File: src/rtl/adc_signal_conditioner.sv
// rtl/adc_signal_conditioner.sv - sampled moving-average filter for accel/CDS ADC codes with throttle level and headlight hysteresis
// Optional feature macro: ACCEL_DEADZONE_EN (forces small accelerator averages to zero)
module adc_signal_conditioner #(
  parameter int SAMPLE_DIV    = 50000,
  parameter int AVG_LOG2      = 3,
  parameter int CDS_DARK_TH   = 80,
  parameter int CDS_BRIGHT_TH = 120,
  parameter int HOLD_CNT      = 4,
  parameter int DEADZONE      = 32
) (
  input  logic       clk,
  input  logic       rst,
  input  logic [7:0] adc_accel,
  input  logic [7:0] adc_cds,
  output logic [7:0] accel_filt,
  output logic [7:0] cds_filt,
  output logic [3:0] accel_level,
  output logic       headlight_on,
  output logic       sample_valid
);

  localparam int DEPTH = 1 << AVG_LOG2;
  localparam int SW    = 8 + AVG_LOG2;
  localparam int CW    = $clog2(SAMPLE_DIV);

  localparam logic [CW-1:0]       DIV_LAST = CW'(SAMPLE_DIV - 1);
  localparam logic [CW-1:0]       DIV_STEP = CW'(1);
  localparam logic [AVG_LOG2-1:0] PTR_STEP = AVG_LOG2'(1);
  localparam logic [7:0]          DARK_TH  = 8'(CDS_DARK_TH);
  localparam logic [7:0]          BRIGHT_TH = 8'(CDS_BRIGHT_TH);
  localparam logic [3:0]          HOLD_TGT = 4'(HOLD_CNT);
  localparam logic [3:0]          HOLD_STEP = 4'd1;
  localparam logic [7:0]          DZ_TH    = 8'(DEADZONE);

  typedef enum logic [1:0] {
    S_IDLE   = 2'd0,
    S_ACCUM  = 2'd1,
    S_OUTPUT = 2'd2
  } state_t;

  typedef enum logic {
    DAY   = 1'b0,
    NIGHT = 1'b1
  } light_t;

  state_t state, state_next;
  light_t light;

  logic [CW-1:0]       div_cnt;
  logic                tick;
  logic [7:0]          cap_accel, cap_cds;
  logic [7:0]          hist_accel [DEPTH];
  logic [7:0]          hist_cds   [DEPTH];
  logic [SW-1:0]       sum_accel, sum_cds;
  logic [AVG_LOG2-1:0] wr_ptr;
  logic [3:0]          hold;

  logic [7:0] accel_avg, cds_avg, accel_out;
  logic [3:0] level_new;
  logic       qualify;
  logic [3:0] hold_inc;
  logic       toggle;

  assign tick = (div_cnt == DIV_LAST);

  // Free-running sample-rate divider, wraps after SAMPLE_DIV clocks
  always_ff @(posedge clk) begin
    if (!rst) begin
      div_cnt <= '0;
    end else if (tick) begin
      div_cnt <= '0;
    end else begin
      div_cnt <= div_cnt + DIV_STEP;
    end
  end

  // FSM state register
  always_ff @(posedge clk) begin
    if (!rst) begin
      state <= S_IDLE;
    end else begin
      state <= state_next;
    end
  end

  // FSM next-state: capture on tick, accumulate, then publish
  always_comb begin
    state_next = state;
    case (state)
      S_IDLE:   if (tick) state_next = S_ACCUM;
      S_ACCUM:  state_next = S_OUTPUT;
      S_OUTPUT: state_next = S_IDLE;
      default:  state_next = S_IDLE;
    endcase
  end

  // Averages and derived values computed from the freshly updated sums
  always_comb begin
    accel_avg = 8'(sum_accel >> AVG_LOG2);
    cds_avg   = 8'(sum_cds >> AVG_LOG2);
    accel_out = accel_avg;
`ifdef ACCEL_DEADZONE_EN
    if (accel_avg < DZ_TH) begin
      accel_out = 8'd0;
    end
`endif
    // 255*10 fits in 12 bits; the top nibble is the 0..9 level
    level_new = 4'(({4'd0, accel_out} * 12'd10) >> 8);
    qualify   = (light == DAY) ? (cds_avg < DARK_TH) : (cds_avg > BRIGHT_TH);
    hold_inc  = qualify ? (hold + HOLD_STEP) : 4'd0;
    toggle    = (hold_inc == HOLD_TGT);
  end

`ifndef ACCEL_DEADZONE_EN
  // Dead-zone threshold has no effect in this build
  logic unused_deadzone;
  assign unused_deadzone = ^DZ_TH;
`endif

  // Datapath: capture, sliding-window sum update, output publish and headlight hysteresis
  always_ff @(posedge clk) begin
    if (!rst) begin
      cap_accel    <= '0;
      cap_cds      <= '0;
      sum_accel    <= '0;
      sum_cds      <= '0;
      wr_ptr       <= '0;
      hold         <= '0;
      light        <= DAY;
      accel_filt   <= '0;
      cds_filt     <= '0;
      accel_level  <= '0;
      headlight_on <= 1'b0;
      sample_valid <= 1'b0;
      for (int i = 0; i < DEPTH; i++) begin
        hist_accel[i] <= '0;
        hist_cds[i]   <= '0;
      end
    end else begin
      sample_valid <= 1'b0;
      case (state)
        S_IDLE: begin
          if (tick) begin
            cap_accel <= adc_accel;
            cap_cds   <= adc_cds;
          end
        end
        S_ACCUM: begin
          // Oldest entry is always part of the sum, so the subtraction cannot underflow
          sum_accel          <= sum_accel + SW'(cap_accel) - SW'(hist_accel[wr_ptr]);
          sum_cds            <= sum_cds + SW'(cap_cds) - SW'(hist_cds[wr_ptr]);
          hist_accel[wr_ptr] <= cap_accel;
          hist_cds[wr_ptr]   <= cap_cds;
          wr_ptr             <= wr_ptr + PTR_STEP;
        end
        S_OUTPUT: begin
          accel_filt   <= accel_out;
          cds_filt     <= cds_avg;
          accel_level  <= level_new;
          sample_valid <= 1'b1;
          if (toggle) begin
            hold         <= 4'd0;
            light        <= (light == DAY) ? NIGHT : DAY;
            headlight_on <= (light == DAY);
          end else begin
            hold <= hold_inc;
          end
        end
        default: ;
      endcase
    end
  end

endmodule

File: config.mk
export PLATFORM = ihp-sg13g2
export DESIGN_NAME = adc_signal_conditioner
export DESIGN_NICKNAME = d
export VERILOG_FILES = /design/src/rtl/adc_signal_conditioner.sv
export SDC_FILE = /design/constraint.sdc
export NUM_CORES = 1
export LEC_CHECK = 0
export BUFFER_PORTS_ARGS = -buffer_cell sg13g2_buf_2
export CORE_UTILIZATION = 62
export CTS_CLUSTER_SIZE = 6
export DETAILED_ROUTE_END_ITERATION = 7
export GPL_TIMING_DRIVEN = 0
export PLACE_DENSITY = 0.87
export SYNTH_ARGS = -nofsm -noshare
export SYNTH_HDL_FRONTEND = slang
export SYNTH_SLANG_ARGS = --single-unit
File: constraint.sdc
create_clock -name clk -period 2.95 [get_ports clk]
set_clock_uncertainty 0.1 [all_clocks]
set_input_delay 0.59 -clock clk [delete_from_list [all_inputs] [get_ports clk]]
set_output_delay 0.59 -clock clk [all_outputs]
set_load 0.005 [all_outputs]
-- Yosys cells after proc, flatten, opt, wreduce, memory -nomap -nowiden
Memories as Yosys holds them, arrays and structs flattened. A register that Yosys moved wholly into a read port is not among the register bits.
Cells that the tools add are included.
- RAM bits: 128
- bits in registers: 86
- word-level logic and storage cells: 60
- output and inout port bits: 22
- memories kept: 2
- bits of input ports: 18
- memories (name ; words ; width ; read ports ; clocked after memory_dff ; write ports ; line ; text):
    hist_accel ; 8 ; 8 ; 1 ; 1 ; 8 ; 52 ; logic [7:0] hist_accel [DEPTH];
    hist_cds ; 8 ; 8 ; 1 ; 1 ; 8 ; 53 ; logic [7:0] hist_cds [DEPTH];
- add/sub/neg operators: 7
- multiplexer cells: 21
- bitwise operators: 2
- equality and inequality tests: 5
- reductions and logical operators: 6
- multiply operators: 1
- order comparisons: 2
- operators by type and width (operator ; number):
    $add A11 B8 Y11 ; 2
    $sub A11 B8 Y11 ; 2
    $mux W3 ; 6
    $add A16 B1 Y16 const B ; 1
    $eq A16 B16 Y1 const B ; 1
    $mux W8 ; 2
    $reduce_or A8 Y1 ; 2
    $mul A8 B3 Y11 const B ; 1
    $mux W1 ; 9
    $gt A8 B7 Y1 const B ; 1
    $lt A8 B7 Y1 const B ; 1
    $mux W4 ; 2
    $add A4 B1 Y4 const B ; 1
    $eq A4 B3 Y1 const B ; 1
    $pmux W2 S2 ; 1
    $reduce_and A2 Y1 ; 2
    $add A3 B1 Y3 const B ; 1
    $eq A2 B1 Y1 const B ; 1
    $eq A2 B2 Y1 const B ; 1
    $logic_not A2 Y1 ; 1
    $mux W2 ; 1
    $ne A2 B2 Y1 const B ; 1
    $not A1 Y1 ; 2
    $reduce_or A2 Y1 ; 1

-- Longest topological paths before layout
Gate-level depths: netlist of the first run.
- depth after elaboration: 6
- mapped depth: 18
- mapped depth without buffers: 12

-- Worst setup path before layout of the first run
Ideal clock, no wire load.
- kind: register to register
- start point: register with a tool-made name
- end point: register sum_cds[9]
- arrival time: 2334 ps
- setup time: 126 ps
- period minus slack after synthesis: 2560 ps
- cell stages (with the launch flop): 17
- slack: 390 ps
- required time: 2724 ps
- buffers on the path: 4
- cells stage by stage: dfrbpq_1 buf_16 buf_16 mux4_1 mux2_1 buf_4 mux2_1 nor4_2 a221oi_1 nor4_2 a221oi_1 o21ai_1 and4_1 buf_2 mux2_2 or3_1 a21oi_1
- RTL lines (element ; line ; text):
    to (signal assigned) ; 151 ; sum_cds <= sum_cds + SW'(cap_cds) - SW'(hist_cds[wr_ptr]);
    to (decl) ; 54 ; logic [SW-1:0] sum_accel, sum_cds;

==> results of run 1 <==
-- layout make-up --
type	instances	area (sq um)	area share [%]
Sequential cell	216	10590	38.94
Multi-Input combinational cell	998	10250	37.70
Clock buffer	49	2027	7.456
Tie cell	216	1568	5.767
Timing Repair Buffer	158	1374	5.053
Buffer	127	1083	3.985
Inverter	55	299.4	1.101
-- cells in the final DEF, fill, tap and decap left out, types with 14 or more instances in the layout --
cell type,instances
o21ai_1,167
and2_1,17
buf_16,43
buf_1,221
buf_8,18
xnor2_1,56
nand2b_1,26
xor2_1,17
nor3_1,22
nand3_1,14
a21oi_1,79
nor2_1,98
tiehi,216
buf_2,46
inv_1,55
dfrbpq_1,214
nand2_1,321
a22oi_1,27
mux4_1,32
mux2_1,20
-- routing by layer --
| layer | vias to the layer above | routed length, um | track usage [%] |
|---|---|---|---|
| Metal1 | 5524 | - | - |
| Metal4 | 10 | 5859 | 2.108 |
| Metal5 | - | 60 | 0 |
| Metal2 | 5265 | 25740 | 35.06 |
| Metal3 | 810 | 21040 | 19.05 |
-- power breakdown --
group          switching [W]  internal [W]  total (W)
clock network        0.00102       0.00218    0.00321
registers         0.00000169       0.00397    0.00397
logic              0.0000828     0.0000166  0.0000995
total                0.00111       0.00617    0.00728
-- flip-flops by register name (all words and copies together), names as in the netlist, 8 cells and up, named ones only --
name and cells:
accel_filt 8, cds_filt 8, sum_cds 11, cap_accel 8, hist_cds 64, div_cnt 16
cap_cds 8, hist_accel 64, sum_accel 11
-- kinds of logic after synthesis --
group                  Yosys count  synth area share [%]
AND/OR/NAND/NOR                564                 20.37
multiplexers                    59                 7.709
flip-flops                     216                 47.68
other                            1               0.03270
buffers and inverters          187                 6.295
AO/OA/AOI/OAI                  302                 13.14
XOR/XNOR                        73                 4.774
-- through the flow --
| step | setup WS [ps] | instance area, sq um | util (%) | hold slack (ps) | TNS [ps] |
|---|---|---|---|---|---|
| final | 45.17 | 27180 | 77.80 | 192.8 | 0 |
| after global routing | -63.46 | 27180 | 77.80 | 205.1 | -91.65 |
| after CTS | 44.27 | 26970 | 77.18 | 194.6 | 0 |
| after detailed placement | -824.3 | 24770 | 70.89 | 185.9 | -7264 |
| after global placement | -12.84 | 24100 | 68.98 | 180.5 | -12.84 |
| after floorplan | 389.6 | 23760 | - | 170.4 | 0 |
-- final timing paths --
check | start | to | slack, ps | cells past startpoint
min reg2reg | cds_filt[6] | cds_filt[6] | 190 | 2
max reg2reg | register | sum_cds[9] | 50 | 19
min | cds_filt[6] | cds_filt[6] | 190 | 2
max | register | sum_cds[9] | 50 | 19
-- what timing repair did --
action                     4_1_cts  5_1_grt
setup buffers                   14       14
pin swaps                        8        9
setup endpoints to repair       13        7
resized for setup               27       22
-- worst max-delay path, cell delays in order (launching register included) --
cell and delay (ps):
dfrbpq_2 230, buf_16 100, buf_16 70, buf_8 100, buf_8 90, buf_8 100
mux4_1 230, mux2_2 210, buf_2 110, xnor2_1 110, buf_1 100, a21oi_1 40
a21o_1 130, a21oi_1 160, a21oi_2 150, o21ai_1 110, and4_2 240, mux2_2 200
or3_1 130, a21oi_1 70
==> results.ini, run 1 <==
[clocking]
clk_pin_slew_ps = 20
clock_latency_ps = 310
holdBufCountCts = 0
clk_path_buf_depth = 3
h-tree-depth = 3
numClockSinks = 216
cts_tree = built
cts_made_buffers = 45
clockRootBuffer = buf_8

[power]
p_leak_nw = 677.6
power_density_mw_per_mm2 = 267.8
total_power_w = 0.007280
vdd_drop_max_mv = 3.136

[routing]
wirelength_um = 52700
drc = 0
drt_iter0_markers = 1170
drt_pass1_iterations = 5
num_vias = 11610
routed_via_density = 6.382
wl_per_cell_um = 28.97
ant_nets = 0

[yosys]
synth-warning-count = 1
synth.area.top_cells = dfrbpq_1, nand2_1, o21ai_1
ys_top_cells_by_count = nand2_1, dfrbpq_1, o21ai_1
ys.flop_type = dfrbpq_1
synth.most_common_cell = nand2_1
seq_area_frac_synth_pct = 47.68
syn-instance-count = 1402
synth_seq_cells = 216
yosysTopAreaCellShare_pct = 47.68
synth_top_cell_by_area = dfrbpq_1
synth.avg_cell_area_sq_um = 15.83
yosysUniqueCellTypes = 35
syn_area_sq_mm = 0.02220

[sta]
hold_violations = 0
fmax_mhz = 344.3
fin_crit_ps = 2905
tightestPinTransition_ps = 611.8
slew_headroom_pct = 75.60
fin_crit_sh_pct = 98.47
setup_viol = 0
drv_fanout = 0
slew_viol_final = 0

[worst_setup_path]
required_ps = 3030
end_kind = register
crit_path_start_kind = register
cp.arrival_ps = 2990
path_max_fanout = 8
crit_type = reg -> reg

[run]
maxCapViolCount = 0

[placed_design]
port_buffers = 38
dp_hpwl_um = 37510
routabilityCongestion = 0.4909
dp.cells = 1747

[finish]
nNetsFinal = 1835
area_growth_pct = 22.47
drive_gt1_share_pct = 7.422
fillers = 1347
diodes = 0
final_cells = 1819

[global_routing]
grt_pass1_wl_um = 78820
grt_max_degree = 9
grt_pass1_vias = 10880
overflow = 0
grtUsageTotal_pct = 13.55
antenna_found_initial = 0

[floorplanning]
initial_core_util_pct = 63.52
die_x_um = 224.2
fp-row-count = 49
die_area_sq_mm = 0.05027
fp.coreArea_sq_mm = 0.03494
ios = 40
taps = 0
die_h_um = 224.2

[run_status]
status = complete, no violations

[hold_path]
holdCritPathClass = reg -> reg

No activity file was read; power rests on OpenSTA's default activity.
==> inputs of run 2 (changes only) <==
Settings changed: BUFFER_PORTS_ARGS -buffer_cell sg13g2_buf_2 to -buffer_cell sg13g2_buf_1, RECOVER_POWER set to 100.
==> run 2 against run 1 <==
Compared with the run above: global-route usage about the same; final cell count unchanged; die area unchanged; first-iteration DRC count down 6.8%; sequential cell count unchanged; count of clock-buffer cells in the layout unchanged; critical path type unchanged.
==> results.ini, run 2 (synthesized netlist as in run 1, its figures left out) <==
[worst_setup_path]
end_kind = register
critPathMaxStageDelay_ps = 240  ; about the same
reg2reg_slack_ps = 110  ; +70 ps
worst_path_most_repeated_cell = mux2_1
crit_chain = buf_16 > mux4_1 > mux2_1 > nor2b_2 > buf_1 > o21ai_1 > a21o_1 > a21o_1 > a221oi_1 > buf_2 > buf_8 > a21oi_1 > buf_2 > buf_4 > o21ai_1 > and4_2 > mux2_1 > mux2_1
crit_type = reg -> reg
crit_path_start_kind = register
crit_slowest_cell = and4_2
cp.arrival_ps = 2920  ; -70 ps
r2r_cells = 18  ; -1
required_ps = 3030  ; about the same
path_max_fanout = 8  ; unchanged
crit_buf_inv = 6  ; -1
r2r_end = sum_accel[9]
crit_family = multiplexers

[sta]
drv_fanout = 0  ; unchanged
tightestPinTransition_ps = 575.8  ; -36.01 ps
fin_crit_ps = 2839  ; -65.55 ps
setup_viol = 0  ; unchanged
hold_violations = 0  ; unchanged
slew_viol_final = 0  ; unchanged
hold_ws_ps = 191.5  ; -1.270 ps
slew_headroom_pct = 77.04  ; +1.4 points
fmax_mhz = 352.2  ; +2.3%
worst_slack_ps = 110.7  ; +65.55 ps
fin_crit_sh_pct = 96.25  ; -2.2 points

[placed_design]
dp_slack_ps = -888.1  ; -63.78 ps
dp_hpwl_um = 37340  ; -0.44%
port_buffers = 38  ; unchanged
dp.cells = 1747  ; unchanged
routabilityCongestion = 0.4959  ; +1.0%

[global_routing]
grt_pass1_wl_um = 79110  ; +0.37%
antenna_found_initial = 0  ; unchanged
grtUsageTotal_pct = 13.53  ; -0.017 points
grt_max_degree = 9  ; unchanged
grt_pass1_vias = 10940  ; +0.56%
overflow = 0  ; unchanged

[routing]
num_vias = 11630  ; +0.21%
wl_metal2_um = 25370  ; -1.4%
ant_nets = 0  ; unchanged
drt_pass1_iterations = 5  ; unchanged
drt_iter0_markers = 1090  ; -6.8%
dr_wl_metal3_um = 20980  ; -0.30%
dr_wl_metal4_um = 6179  ; +5.5%
drc = 0  ; unchanged
wirelength_um = 52610  ; -0.17%
wl_per_cell_um = 28.92  ; -0.17%
routed_via_density = 6.395  ; +0.21%

[clocking]
clk_pin_slew_ps = 20  ; about the same
holdBufCountCts = 0  ; unchanged
numClockSinks = 216  ; unchanged
h-tree-depth = 3  ; unchanged
cts_made_buffers = 45  ; unchanged
clock_latency_ps = 310  ; about the same
clk_path_buf_depth = 3  ; unchanged
clockRootBuffer = buf_8
cts_tree = built

[finish]
diodes = 0  ; unchanged
final_common_cell = nand2_1
drive_gt1_share_pct = 5.278  ; -2.1 points
fillers = 1346  ; -0.074%
final_cells = 1819  ; unchanged
top_regs = hist_accel: 64 flops, hist_cds: 64 flops, div_cnt: 16 flops
multi_input_area_sq_mm = 0.01024  ; about the same
nNetsFinal = 1835  ; unchanged
regArea_sq_mm = 0.01058  ; about the same
utilization_pct = 77.68  ; -0.12 points
area_growth_pct = 22.28
mostFrequentLayoutCells = nand2_1, buf_1, tiehi

[hold_path]
min_to = div_cnt[0]
min_from = div_cnt[0]
holdCritPathClass = reg -> reg
min_delay_path_depth = 1  ; -1

[run_status]
status = complete, no violations

[floorplanning]
die_area_sq_mm = 0.05027  ; unchanged
taps = 0  ; unchanged
die_h_um = 224.2  ; unchanged
die_x_um = 224.2  ; unchanged
ios = 40  ; unchanged
fp.coreArea_sq_mm = 0.03494  ; unchanged
initial_core_util_pct = 63.52  ; unchanged
fp-row-count = 49  ; unchanged

[power]
p_leak_nw = 676.1  ; -0.23%
power_density_mw_per_mm2 = 267.6  ; about the same
vdd_drop_max_mv = 8.924  ; +180%

[run]
maxCapViolCount = 0  ; unchanged

==> run 2: layout make-up <==
class                           instances  area share, %
Inverter                               55          1.103
Buffer                                127          3.991
Clock buffer                           49          7.467
Tie cell                              216          5.776
Multi-Input combinational cell        998          37.74
Timing Repair Buffer                  158          4.927
Sequential cell                       216          38.99
==> run 2: worst max path at each step <==
stage,from,endpoint,slack [ps],depth (start not counted)
2_1_floorplan,register,sum_cds[9],390,16
3_3_place_gp,register,sum_cds[9],-10,16
3_5_place_dp,register,sum_accel[9],-890,20
4_1_cts,register,sum_accel[9],1,19
5_1_grt,register,sum_cds[9],-30,17
6_report,register,sum_accel[9],110,18
==> run 2: power breakdown <==
group / internal, W / switching, W / total (W)
sequential: 0.00397 / 0.00000170 / 0.00398
combinational: 0.0000144 / 0.0000819 / 0.0000965
clock: 0.00218 / 0.00101 / 0.00319
total: 0.00617 / 0.00109 / 0.00726
==> run 2: what timing repair did <==
item | in CTS | in global routing
pin swaps | 5 | 16
setup endpoints to repair | 14 | 9
setup buffers | 8 | 20
gates resized for setup | 27 | 25
==> run 2: per-layer routing <==
layer	vias to the layer above	GRT usage [%]	part of all wire, %
Metal5	-	0	0.16
Metal4	11	2.265	12
Metal3	812	19.29	40
Metal2	5288	34.52	48
Metal1	5522	-	-
==> run 2: metrics by stage <==
stage | total power (W) | cell area [sq um] | setup TNS, ps
2_1_floorplan | 0.004058 | 23760 | 0
3_3_place_gp | 0.004083 | 24030 | -13.42
3_5_place_dp | 0.004092 | 24700 | -7894
4_1_cts | 0.007244 | 26850 | 0
5_1_grt | 0.007381 | 27140 | -137.6
6_report | 0.007263 | 27140 | 0
==> inputs of run 3 (changes only) <==
Settings changed: CORE_UTILIZATION 62 to 50, PLACE_DENSITY 0.87 to 0.73.
==> run 3 against run 2 <==
Compared with the run above: combinational power is 3.7% lower; critical path depth is 1 higher; first-iteration DRC count is 31% lower; via count is 6.4% lower; register-to-register slack hardly changed; critical path type unchanged.
==> results.ini, run 3 (synthesized netlist as in run 1, its figures left out) <==
[clocking]
clockRootBuffer = buf_8
h-tree-depth = 3  ; unchanged
clk_pin_slew_ps = 20  ; about the same
clk_path_buf_depth = 3  ; unchanged
cts_made_buffers = 45  ; unchanged
clock_latency_ps = 310  ; about the same
numClockSinks = 216  ; unchanged
cts_tree = built
holdBufCountCts = 0  ; unchanged

[placed_design]
routabilityCongestion = 0.4697  ; -5.3%
port_buffers = 38  ; unchanged
dp_hpwl_um = 37020  ; -0.87%

[routing]
wl_metal2_um = 25630  ; +1.0%
dr_wl_metal4_um = 2849  ; -54%
wl_per_cell_um = 26.39  ; -8.8%
num_vias = 10890  ; -6.4%
routed_via_density = 5.979  ; -6.5%
ant_nets = 0  ; unchanged
drc = 0  ; unchanged
drt_iter0_markers = 755  ; -31%
wirelength_um = 48080  ; -8.6%
dr_wl_metal3_um = 19590  ; -6.6%
drt_pass1_iterations = 5  ; unchanged

[sta]
fin_crit_ps = 2829  ; -9.844 ps
tightestPinTransition_ps = 735.5  ; +159.7 ps
drv_fanout = 0  ; unchanged
fin_crit_sh_pct = 95.91  ; -0.33 points
fmax_mhz = 353.4  ; +0.35%
setup_viol = 0  ; unchanged
fin_tns_setup_ps = 0  ; unchanged
slew_viol_final = 0  ; unchanged
hold_violations = 0  ; unchanged
slew_headroom_pct = 70.67  ; -6.4 points

[floorplanning]
initial_core_util_pct = 50.78  ; -13 points
ios = 40  ; unchanged
fp-row-count = 55  ; +12%
die_x_um = 245.7  ; +9.6%
taps = 0  ; unchanged
fp.coreArea_sq_mm = 0.04371  ; +25%
die_h_um = 245.7  ; +9.6%
die_area_sq_mm = 0.06036  ; +20%

[global_routing]
grt_pass1_wl_um = 72480  ; -8.4%
grtUsageTotal_pct = 10.23  ; -3.3 points
grt_max_degree = 9  ; unchanged
overflow = 0  ; unchanged
grt_pass1_vias = 10420  ; -4.8%
antenna_found_initial = 0  ; unchanged

[run_status]
status = complete, no violations

[finish]
diodes = 0  ; unchanged
top_regs = hist_accel: 64 flops, hist_cds: 64 flops, div_cnt: 16 flops
utilization_pct = 62.07  ; -16 points
fillers = 2229  ; +66%
nNetsFinal = 1838  ; +0.16%
drive_gt1_share_pct = 5.214  ; -0.064 points
mostFrequentLayoutCells = nand2_1, buf_1, tiehi
final_common_cell = nand2_1
area_growth_pct = 22.23  ; about the same

[worst_setup_path]
r2r_end = sum_accel[10]
required_ps = 3040  ; about the same
end_kind = register
cp.arrival_ps = 2920  ; about the same
r2r_cells = 19  ; +1
crit_path_start_kind = register
reg2reg_slack_ps = 120  ; about the same
crit_type = reg -> reg
path_max_fanout = 8  ; unchanged

[power]
vdd_drop_max_mv = 5.325  ; -40%
power_density_mw_per_mm2 = 266.7  ; -0.34%
p_leak_nw = 1186  ; +75%

[hold_path]
min_to = hist_cds[6][7]
min_from = hist_cds[6][7]
min_delay_path_depth = 2  ; +1
holdCritPathClass = reg -> reg

[run]
maxCapViolCount = 0  ; unchanged

## run 3: cell types whose count changed in the layout (fill, tap and decap cells not counted), moves of 2 or more
| cell | delta |
|---|---|
| buf_1 | +6 |
| buf_8 | -3 |
| a21oi_1 | -2 |
| a21oi_2 | +2 |
| buf_2 | -2 |
| buf_4 | +2 |
| mux2_1 | -2 |
| mux2_2 | +2 |
## run 3: worst max-delay path, cell delays in order, from the launching register on
cell and delay, ps:
dfrbpq_1 180, buf_8 90, buf_8 90, buf_4 110, buf_8 90, mux4_1 160, mux2_2 180, xnor2_1 180
buf_1 140, a21oi_1 70, a221oi_1 190, buf_2 120, buf_2 110, a21oi_1 40, buf_2 100, buf_4 100
o21ai_1 100, and4_2 240, mux2_1 180, mux2_1 130
## run 3: repair_timing
item | 4_1_cts | 5_1_grt
resized for setup | 26 | 20
setup buffers | 12 | 21
pin swaps | 7 | 15
setup endpoints to repair | 14 | 8
## run 3: how the worst max path moves through the flow
stage / startpoint / endpoint / slack [ps] / cells past startpoint
2_1_floorplan: register / sum_cds[9] / 390 / 16
3_5_place_dp: register / sum_accel[10] / -1030 / 22
6_report: register / sum_accel[10] / 120 / 19
5_1_grt: register / sum_accel[10] / -30 / 19
3_3_place_gp: register / sum_cds[9] / 70 / 16
4_1_cts: register / sum_accel[9] / 1 / 20
## run 3: metal layers
| layer | GRT usage, % | part of all wire, % |
|---|---|---|
| Metal2 | 26.77 | 53 |
| Metal3 | 14.90 | 41 |
| Metal5 | 0 | 0.027 |
| Metal4 | 0.6178 | 5.9 |
## run 3: area by class of cell
| class | instances | area (sq um) | share of cell area [%] |
|---|---|---|---|
| buffer | 126 | 1094 | 4.033 |
| clock buffer | 49 | 2027 | 7.471 |
| inverter | 55 | 299.4 | 1.104 |
| multi-input combinational | 998 | 10250 | 37.77 |
| sequential | 216 | 10580 | 39.01 |
| tie | 216 | 1568 | 5.778 |
| timing repair buffer | 162 | 1310 | 4.829 |
## run 3: stage by stage
| stage | setup WS [ps] | std cells | hold WS (ps) | cell area (sq um) | power (W) |
|---|---|---|---|---|---|
| floorplan | 389.6 | 1617 | 170.4 | 23760 | 0.004058 |
| global placement | 67.20 | 1655 | 181.5 | 24030 | 0.004083 |
| detailed placement | -1025 | 1747 | 184.3 | 24700 | 0.004092 |
| CTS | 0.9566 | 1806 | 191.0 | 26900 | 0.007237 |
| global route | -28.63 | 1822 | 203.9 | 27130 | 0.007380 |
| finish | 120.6 | 1822 | 189.1 | 27130 | 0.007235 |
## run 3: report_power, final
part           total [W]  internal (W)  switching [W]
sequential       0.00398       0.00397     0.00000205
clock            0.00317       0.00218       0.000984
combinational  0.0000929     0.0000144      0.0000783
